===== src/rtl/traffic_demand_detector_if.sv =====
`default_nettype none
// +----------------------------------------------------------------------------+
// | traffic_demand_detector_if                                                 |
// | Sensor / light-code inputs and demand / starvation outputs of the detector.|
// | Revision: 1.0                                                              |
// +----------------------------------------------------------------------------+
interface traffic_demand_detector_if;
   logic       sensor1;
   logic       sensor2;
   logic       sensor3;
   logic       sensor4;
   logic [3:0] Road1;
   logic [3:0] Road2;
   logic [3:0] Road3;
   logic [3:0] Road4;
   logic       c1;
   logic       c2;
   logic       c3;
   logic       c4;
   logic [3:0] starved;

   modport master (
      output sensor1, sensor2, sensor3, sensor4,
      output Road1, Road2, Road3, Road4,
      input  c1, c2, c3, c4,
      input  starved
   );

   modport slave (
      input  sensor1, sensor2, sensor3, sensor4,
      input  Road1, Road2, Road3, Road4,
      output c1, c2, c3, c4,
      output starved
   );
endinterface
`default_nettype wire


===== src/rtl/traffic_demand_detector.sv =====
`default_nettype none
// +----------------------------------------------------------------------------+
// | traffic_demand_detector                                                    |
// | Debounced, latched per-road demand requests with per-road starvation flags.|
// | Revision: 1.0                                                              |
// +----------------------------------------------------------------------------+
module traffic_demand_detector #(
   parameter int DEBOUNCE = 4,
   parameter int MAX_WAIT = 200
) (
   input  logic                      clk,
   input  logic                      clear,
   traffic_demand_detector_if.slave  bus
);

   localparam logic [3:0] c_DB_LAST  = 4'(DEBOUNCE - 1);
   localparam logic [7:0] c_MAX_WAIT = 8'(MAX_WAIT);
   localparam logic [3:0] c_GREEN    = 4'd1;

   logic [3:0] w_sensor;
   logic [3:0] w_green;
   logic [3:0] w_c;
   logic [3:0] w_starved;

   assign w_sensor = {bus.sensor4, bus.sensor3, bus.sensor2, bus.sensor1};
   assign w_green  = {bus.Road4 == c_GREEN, bus.Road3 == c_GREEN,
                      bus.Road2 == c_GREEN, bus.Road1 == c_GREEN};

   generate
      for (genvar g = 0; g < 4; g++) begin : g_road
         logic       r_sync1;
         logic       r_sync2;
         logic       r_p;
         logic [3:0] r_cnt;
         logic       r_c;
         logic [7:0] r_wait;
         logic       r_starved;
         logic [7:0] w_wait_next;

         // Starved flag is registered from the next counter value so it
         // tracks the counter on the same edge.
         always_comb begin
            w_wait_next = r_wait;
            if (!r_c || w_green[g])
               w_wait_next = '0;
            else if (r_wait != c_MAX_WAIT)
               w_wait_next = r_wait + 8'd1;
         end

         always_ff @(posedge clk) begin
            if (clear) begin
               r_sync1   <= 1'b0;
               r_sync2   <= 1'b0;
               r_p       <= 1'b0;
               r_cnt     <= '0;
               r_c       <= 1'b0;
               r_wait    <= '0;
               r_starved <= 1'b0;
            end else begin
               r_sync1 <= w_sensor[g];
               r_sync2 <= r_sync1;
               if (r_sync2 != r_p) begin
                  if (r_cnt == c_DB_LAST) begin
                     r_p   <= ~r_p;
                     r_cnt <= '0;
                  end else begin
                     r_cnt <= r_cnt + 4'd1;
                  end
               end else begin
                  r_cnt <= '0;
               end
               r_c       <= r_p | (r_c & ~w_green[g]);
               r_wait    <= w_wait_next;
               r_starved <= (w_wait_next == c_MAX_WAIT);
            end
         end

         assign w_c[g]       = r_c;
         assign w_starved[g] = r_starved;
      end
   endgenerate

   assign bus.c1      = w_c[0];
   assign bus.c2      = w_c[1];
   assign bus.c3      = w_c[2];
   assign bus.c4      = w_c[3];
   assign bus.starved = w_starved;

endmodule
`default_nettype wire


===== src/flat_wrapper.sv =====
// flat-port wrapper written by rule: the top's interface ports become plain ports
module traffic_demand_detector_flat 
#(
   parameter int DEBOUNCE = 4,
   parameter int MAX_WAIT = 200
)
  (clk, clear, bus_sensor1, bus_sensor2, bus_sensor3, bus_sensor4, bus_Road1, bus_Road2, bus_Road3, bus_Road4, bus_c1, bus_c2, bus_c3, bus_c4, bus_starved);
  traffic_demand_detector_if bus_i ();
  input  logic clk;
  input  logic clear;
  input wire logic [$bits(bus_i.sensor1)-1:0] bus_sensor1;
  input wire logic [$bits(bus_i.sensor2)-1:0] bus_sensor2;
  input wire logic [$bits(bus_i.sensor3)-1:0] bus_sensor3;
  input wire logic [$bits(bus_i.sensor4)-1:0] bus_sensor4;
  input wire logic [$bits(bus_i.Road1)-1:0] bus_Road1;
  input wire logic [$bits(bus_i.Road2)-1:0] bus_Road2;
  input wire logic [$bits(bus_i.Road3)-1:0] bus_Road3;
  input wire logic [$bits(bus_i.Road4)-1:0] bus_Road4;
  output wire logic [$bits(bus_i.c1)-1:0] bus_c1;
  output wire logic [$bits(bus_i.c2)-1:0] bus_c2;
  output wire logic [$bits(bus_i.c3)-1:0] bus_c3;
  output wire logic [$bits(bus_i.c4)-1:0] bus_c4;
  output wire logic [$bits(bus_i.starved)-1:0] bus_starved;
  assign bus_i.sensor1 = bus_sensor1;
  assign bus_i.sensor2 = bus_sensor2;
  assign bus_i.sensor3 = bus_sensor3;
  assign bus_i.sensor4 = bus_sensor4;
  assign bus_i.Road1 = bus_Road1;
  assign bus_i.Road2 = bus_Road2;
  assign bus_i.Road3 = bus_Road3;
  assign bus_i.Road4 = bus_Road4;
  assign bus_c1 = bus_i.c1;
  assign bus_c2 = bus_i.c2;
  assign bus_c3 = bus_i.c3;
  assign bus_c4 = bus_i.c4;
  assign bus_starved = bus_i.starved;
  traffic_demand_detector #(.DEBOUNCE(DEBOUNCE), .MAX_WAIT(MAX_WAIT)) u_core (.clk(clk), .clear(clear), .bus(bus_i));
endmodule

===== config.mk =====
export PLATFORM = ihp-sg13g2
export DESIGN_NAME = traffic_demand_detector_flat
export DESIGN_NICKNAME = d
export VERILOG_FILES = /design/src/rtl/traffic_demand_detector_if.sv /design/src/rtl/traffic_demand_detector.sv /design/src/flat_wrapper.sv
export SDC_FILE = /design/constraint.sdc
export NUM_CORES = 1
export LEC_CHECK = 0
export BUFFER_PORTS_ARGS = -buffer_cell sg13g2_buf_4
export CORE_MARGIN = 20
export CORE_UTILIZATION = 60
export CTS_BUF_LIST = sg13g2_buf_8
export DETAILED_ROUTE_END_ITERATION = 10
export GPL_ROUTABILITY_DRIVEN = 1
export GPL_TIMING_DRIVEN = 0
export PLACE_DENSITY = 0.8
export REMOVE_ABC_BUFFERS = 1
export SYNTH_ARGS = -nofsm -noshare
export SYNTH_HDL_FRONTEND = slang
export SYNTH_SLANG_ARGS = --single-unit

===== constraint.sdc =====
create_clock -name clk -period 1.4 [get_ports clk]
set_input_delay 0.42 -clock clk [delete_from_list [all_inputs] [get_ports clk]]
set_output_delay 0.42 -clock clk [all_outputs]
set_load 0.02 [all_outputs]

==> impl_metrics.tcl, run 1 <==
set metrics [dict create \
    setup_viol 0 \
    yosys.area.top_type "dfrbpq_1" \
    routabilityCongestion 0.522 \
    hold_viol 0 \
    design.final.nets 443 \
    num_vias 2174 \
    ys.flop_type "dfrbpq_1" \
    slew_violations 0 \
    critPathLaunchType "primary input" \
    cp.arrival_ns 1.30 \
    vdd_drop_max_uv 4310 \
    drt_iter0_drc 88 \
    clock_sinks 68 \
    reg2reg_from "u_core.g_road[0].r_wait[1]" \
    via_per_inst 5.04 \
    cts_tree "done" \
    antenna_cells 0 \
    cts_root_buffer "buf_8" \
    period_needed_ns 1.21 \
    die_w_um 137 \
    violations "fanout limit" \
    cts_inserted_buffers 17 \
    path_clk_slew_ns 0.03 \
    drc 0 \
    yosysMostFrequentCell "dfrbpq_1" \
    grt_pass1_vias 2247 \
    ctsResizeCount 0 \
    power-per-cell-area_nw_per_um2 596 \
    fin_crit_sh 0.868 \
    ctsHoldBuffers 0 \
    cpPeakStageDelay_ns 0.17 \
    h-tree-depth 4 \
    core_area_um2 9160 \
    netlist_area_um2 5680 \
    syn_avg_cell_area_um2 18.3 \
    die_y_um 137 \
    grt_pass1_wl_um 12800 \
    reg2reg_depth 5 \
    io_pins 30 \
    critPathBufInv 4 \
    crit_family "buffers and inverters" \
    routedWlPerCell_um 17.2 \
    die_area_um2 18900 \
    yosys-top-cells-count "dfrbpq_1 (68), nor2_1 (50), xnor2_1 (22)" \
    routed_wl_um 7430 \
    hpwl_um 5660 \
    synthCells 311 \
    max_freq_mhz 823 \
    drv_fanout 1 \
    synth_area_leaders "dfrbpq_1 (59%), nor2_1 (6.4%), xnor2_1 (5.6%)" \
    grt_max_degree 17 \
    critPathKind "in -> reg" \
    path_cells "buf_4, buf_1, buf_1, or2_1, buf_1, or3_1, a221oi_1" \
    detail-route-antenna-nets 0 \
    crit_required_ns 1.48 \
    worstPathMaxFanout 8 \
    dp_slack_ns -0.0571 \
    worst_pin_slew_ns 0.313 \
    ys_ff_latch 68 \
    firstDrtPassIters 4 \
    n_tap_cell 0 \
    port_buffers 29 \
    clkLatencyLatePin_ns 0.23 \
    antenna_found_initial 0 \
    grt.total_usage 0.0595 \
    rsz0062_at_grt "false" \
    setup_ws_ns 0.185 \
    slew_headroom 0.875 \
    drive_above_1_share 0.111 \
    cpMostUsedCell "buf_1" \
    outcome "finished, violations left" \
    clockBufferDepth 2 \
    cp-startpoint "clear" \
    area_growth_syn_to_layout_pct 23.4 \
    row_count 25 \
    yosysUniqueCellTypes 28 \
    p_leak_nw 174 \
    yosysSeqAreaShare 0.586 \
    gr-total-overflow 0 \
    yosysWarningCount 1 \
    hold_depth 1 \
    cp_num_cells 7 \
    maxCapViolCount 0 \
    final_util 0.765 \
    crit_slowest_cell "buf_1" \
    postCtsSetupRepairBufs 0 \
    cp-end-kind "flop" \
    initial_utilization 0.620 \
    clock_skew_ns 0.00568 \
    hold_path.class "reg -> reg" \
    hold_path_startpoint "u_core.g_road[1].r_sync1" \
    synth_top_area_share 0.586 \
]
## area by class of cell
class | count | area, um^2
sequential | 68 | 3330
tie | 68 | 494
timing repair buffer | 35 | 464
inverter | 16 | 87.1
clock buffer | 17 | 401
fill | 385 | 2150
clock inverter | 12 | 65.3
multi-input combinational | 215 | 2170
## logic make-up after synthesis
family / count (synthesis) / share of synthesized area
AND/OR/NAND/NOR: 151 / 0.232
other: 1 / 0.00128
XOR/XNOR: 38 / 0.0971
flip-flops: 68 / 0.586
AO/OA/AOI/OAI: 21 / 0.0364
buffers and inverters: 27 / 0.0310
multiplexers: 5 / 0.0160
## per-layer routing
layer   wire length, um  track usage  up-vias
Metal1                -            -     1235
Metal2             4480        0.168      925
Metal3             2880       0.0813       14
Metal4               65            0        0
Metal5                0            0        -
## report_power, final
part | switching [mW] | internal [mW]
Clock | 0.538 | 0.907
Sequential | 0.00454 | 2.64
Combinational | 0.0379 | 0.0423
## path summary, 6_finish.rpt
path	end	slack (ns)
worst max-delay path	u_core.g_road[3].r_starved	0.19
worst min-delay path	u_core.g_road[1].r_sync2	0.26
worst max register to register	u_core.g_road[0].r_starved	0.26
worst min register to register	u_core.g_road[1].r_sync2	0.26
## layout by cell type (no fill, tap or decap), types with 4 or more instances in the layout
| master | n |
|---|---|
| dfrbpq_1 | 68 |
| tiehi | 68 |
| nor2_1 | 50 |
| buf_4 | 29 |
| inv_1 | 28 |
| xnor2_1 | 22 |
| buf_8 | 17 |
| xor2_1 | 16 |
| nand2_1 | 16 |
| nor3_1 | 15 |
| nand2b_1 | 13 |
| nor2b_1 | 13 |
| nand3_1 | 12 |
| or2_1 | 10 |
| a21oi_1 | 10 |
| o21ai_1 | 8 |
| buf_1 | 6 |
| mux2_1 | 5 |
| nand4_1 | 5 |
| nor4_1 | 4 |
## sequential cells by signal (all words and copies together) (netlist names)
name and flops:
u_core.bus.c1 1, u_core.bus.c2 1, u_core.bus.c3 1, u_core.bus.c4 1, u_core.g_road.r_cnt 16, u_core.g_road.r_p 4, u_core.g_road.r_starved 4, u_core.g_road.r_sync1 4
u_core.g_road.r_sync2 4, u_core.g_road.r_wait 32
## metrics by stage
stage | instance area (um^2) | TNS [ns] | total power [mW] | std cells | hold WS [ns]
after floorplan | 6080 | 0 | 2.71 | 367 | 0.243
after global placement | 6500 | 0 | 2.75 | 396 | 0.248
after CTS | 7010 | 0 | 4.19 | 431 | 0.257
after detailed placement | 6540 | -0.0571 | 2.75 | 402 | 0.250
after global routing | 7010 | 0 | 4.28 | 431 | 0.264
final | 7010 | 0 | 4.17 | 431 | 0.257
Note: power is estimated with default switching activity, not from simulation.
==> run 2: changes to the inputs <==
--- a/config.mk
+++ b/config.mk
@@ -7,12 +7,12 @@
 export LEC_CHECK = 0
 export BUFFER_PORTS_ARGS = -buffer_cell sg13g2_buf_4
 export CORE_MARGIN = 20
-export CORE_UTILIZATION = 60
+export CORE_UTILIZATION = 55
 export CTS_BUF_LIST = sg13g2_buf_8
 export DETAILED_ROUTE_END_ITERATION = 10
 export GPL_ROUTABILITY_DRIVEN = 1
 export GPL_TIMING_DRIVEN = 0
-export PLACE_DENSITY = 0.8
+export PLACE_DENSITY = 0.73
 export REMOVE_ABC_BUFFERS = 1
 export SYNTH_ARGS = -nofsm -noshare
 export SYNTH_HDL_FRONTEND = slang
==> run 2 against run 1 <==
  * The flow still finishes with violations (fanout limit)
  * Clock skew decreased by 0.0022 ns
  * Critical path type unchanged
  * Setup slack got worse by 0.11 ns
  * Via count decreased by 1.4%
  * Flip-flop and latch count unchanged
  * Largest cell class unchanged
  * Maximum frequency decreased by 8.5%
  * Total power about the same
  * Clock power about the same
  * Core utilization decreased by 6.1 points
  * Die area increased by 6.4%
  * Combinational power about the same
  * Worst hold slack improved by 0.0034 ns
  * Routed wire length increased by 1.2%
==> impl_metrics.tcl, run 2 (synthesized netlist as in run 1, its figures left out) <==
set metrics [dict create \
    outcome "finished, violations left" \
    violations "fanout limit" \
    routedWlPerCell_um 17.4 \
    wl_metal2_um 4430 \
    critPathBufInv 5 \
    h-tree-depth 4 \
    drv_fanout 1 \
    largest_register_ffs 32 \
    path_cells "buf_4, buf_1, buf_1, buf_2, or2_1, buf_1, or3_1, a221oi_1" \
    routabilityCongestion 0.475 \
    crit_slowest_cell "or3_1" \
    multi_input_area_um2 2170 \
    fill_cells 467 \
    slew_headroom 0.872 \
    fin_crit_sh 0.949 \
    maxCapViolCount 0 \
    final_util 0.704 \
    clock_sinks 68 \
    clkLatencyLatePin_ns 0.23 \
    seq_power_share 0.635 \
    swShare 0.138 \
    p_leak_nw 220 \
    drt_iter0_drc 108 \
    initial_utilization 0.571 \
    area_growth_syn_to_layout_pct 23.4 \
    firstDrtPassIters 4 \
    setup_viol 0 \
    clockBufferDepth 2 \
    num_vias 2143 \
    design.final.nets 443 \
    cpPeakStageDelay_ns 0.17 \
    detail-route-antenna-nets 0 \
    clock_skew_ns 0.00345 \
    rsz0062_at_grt "false" \
    grt.total_usage 0.0575 \
    antenna_cells 0 \
    grt_pass1_wl_um 12800 \
    path_clk_slew_ns 0.03 \
    drive_above_1_share 0.114 \
    gr-total-overflow 0 \
    postCtsSetupRepairBufs 0 \
    top_register "u_core.g_road.r_wait" \
    pwr-share-comb 0.019 \
    worstPathMaxFanout 8 \
    critPathKind "in -> reg" \
    slew_violations 0 \
    hpwl_um 5760 \
    die_w_um 142 \
    cp-end-kind "flop" \
    power-per-cell-area_nw_per_um2 595 \
    die_y_um 142 \
    vdd_drop_max_uv 8240 \
    core_area_um2 9950 \
    die_area_um2 20100 \
    io_pins 30 \
    hold_path.class "reg -> reg" \
    seq_area_um2 3330 \
    cts_inserted_buffers 17 \
    n_tap_cell 0 \
    grt_pass1_vias 2276 \
    hold_viol 0 \
    worst_pin_slew_ns 0.320 \
    routed_wl_um 7510 \
    final_cell_mix "dfrbpq_1 (68), tiehi (68), nor2_1 (50)" \
    cts_root_buffer "buf_8" \
    cp.arrival_ns 1.41 \
    antenna_found_initial 0 \
    period_needed_ns 1.33 \
    largestRegisters "u_core.g_road.r_wait: 32 flops, u_core.g_road.r_cnt: 16 flops" \
    cpMostUsedCell "buf_1" \
    clockPowerShare 0.346 \
    power_switching_uw 576 \
    crit_required_ns 1.48 \
    row_count 26 \
    p_int_mw 3.59 \
    cts_tree "done" \
    critPathLaunchType "primary input" \
    max_freq_mhz 753 \
    port_buffers 29 \
    dr_wl_metal4_um 98 \
    power.total_mw 4.17 \
    grt_max_degree 17 \
    tns_ns 0 \
    crit_family "buffers and inverters" \
    drc 0 \
    via_per_inst 4.97 \
    wl_metal3_um 2990 \
    hold_slack_ns 0.261 \
]
==> run 2: cell type report <==
type | count | share of cell area
Multi-Input combinational cell | 215 | 0.309
Clock buffer | 17 | 0.0572
Inverter | 16 | 0.0124
Timing Repair Buffer | 35 | 0.0665
Sequential cell | 68 | 0.475
Tie cell | 68 | 0.0704
Clock inverter | 12 | 0.00932
==> run 2: final timing paths <==
kind	from	endpoint	slack, ns	depth (start not counted)
setup / recovery	clear	u_core.g_road[3].r_starved	0.07	8
hold / removal	u_core.g_road[1].r_sync1	u_core.g_road[1].r_sync2	0.26	1
setup reg to reg	u_core.g_road[2].r_wait[1]	u_core.g_road[2].r_starved	0.24	5
hold reg to reg	u_core.g_road[1].r_sync1	u_core.g_road[1].r_sync2	0.26	1
==> run 2: worst reg2reg max path, stage delays in order (launching register included) <==
cell      delay [ns]
dfrbpq_1        0.23
nand4_1         0.32
nor3_1          0.18
xnor2_1         0.09
or2_1           0.12
a221oi_1        0.08
==> run 2: repair_timing <==
action / CTS / global route
hold buffers: 0 / 0
gates resized for setup: 0 / 1
setup endpoints to repair: 0 / 1
==> run 2: power by group through the flow <==
| stage | Clock, mW | Sequential [mW] | Combinational (mW) |
|---|---|---|---|
| 6_report | 1.44 | 2.65 | 0.0800 |
| 5_1_grt | 1.56 | 2.65 | 0.0908 |
| 4_1_cts | 1.48 | 2.65 | 0.0775 |
| 3_5_place_dp | 0 | 2.67 | 0.0774 |
| 3_3_place_gp | 0 | 2.67 | 0.0733 |
| 2_1_floorplan | 0 | 2.67 | 0.0356 |
==> run 2: stage by stage <==
stage | instances | setup WS [ns] | cell area (um^2)
after detailed placement | 402 | -0.210 | 6540
after global routing | 431 | 0.00564 | 7010
after CTS | 431 | 0.0323 | 7010
after floorplan | 367 | 0.292 | 6080
final | 431 | 0.0721 | 7010
after global placement | 396 | 0.117 | 6500
==> run 2: per-layer routing <==
layer   share of wire  global-route usage  up-vias
Metal5              0                   0        -
Metal3           0.40              0.0831       24
Metal1              -                   -     1235
Metal2           0.59               0.156      884
Metal4          0.013                   0        0
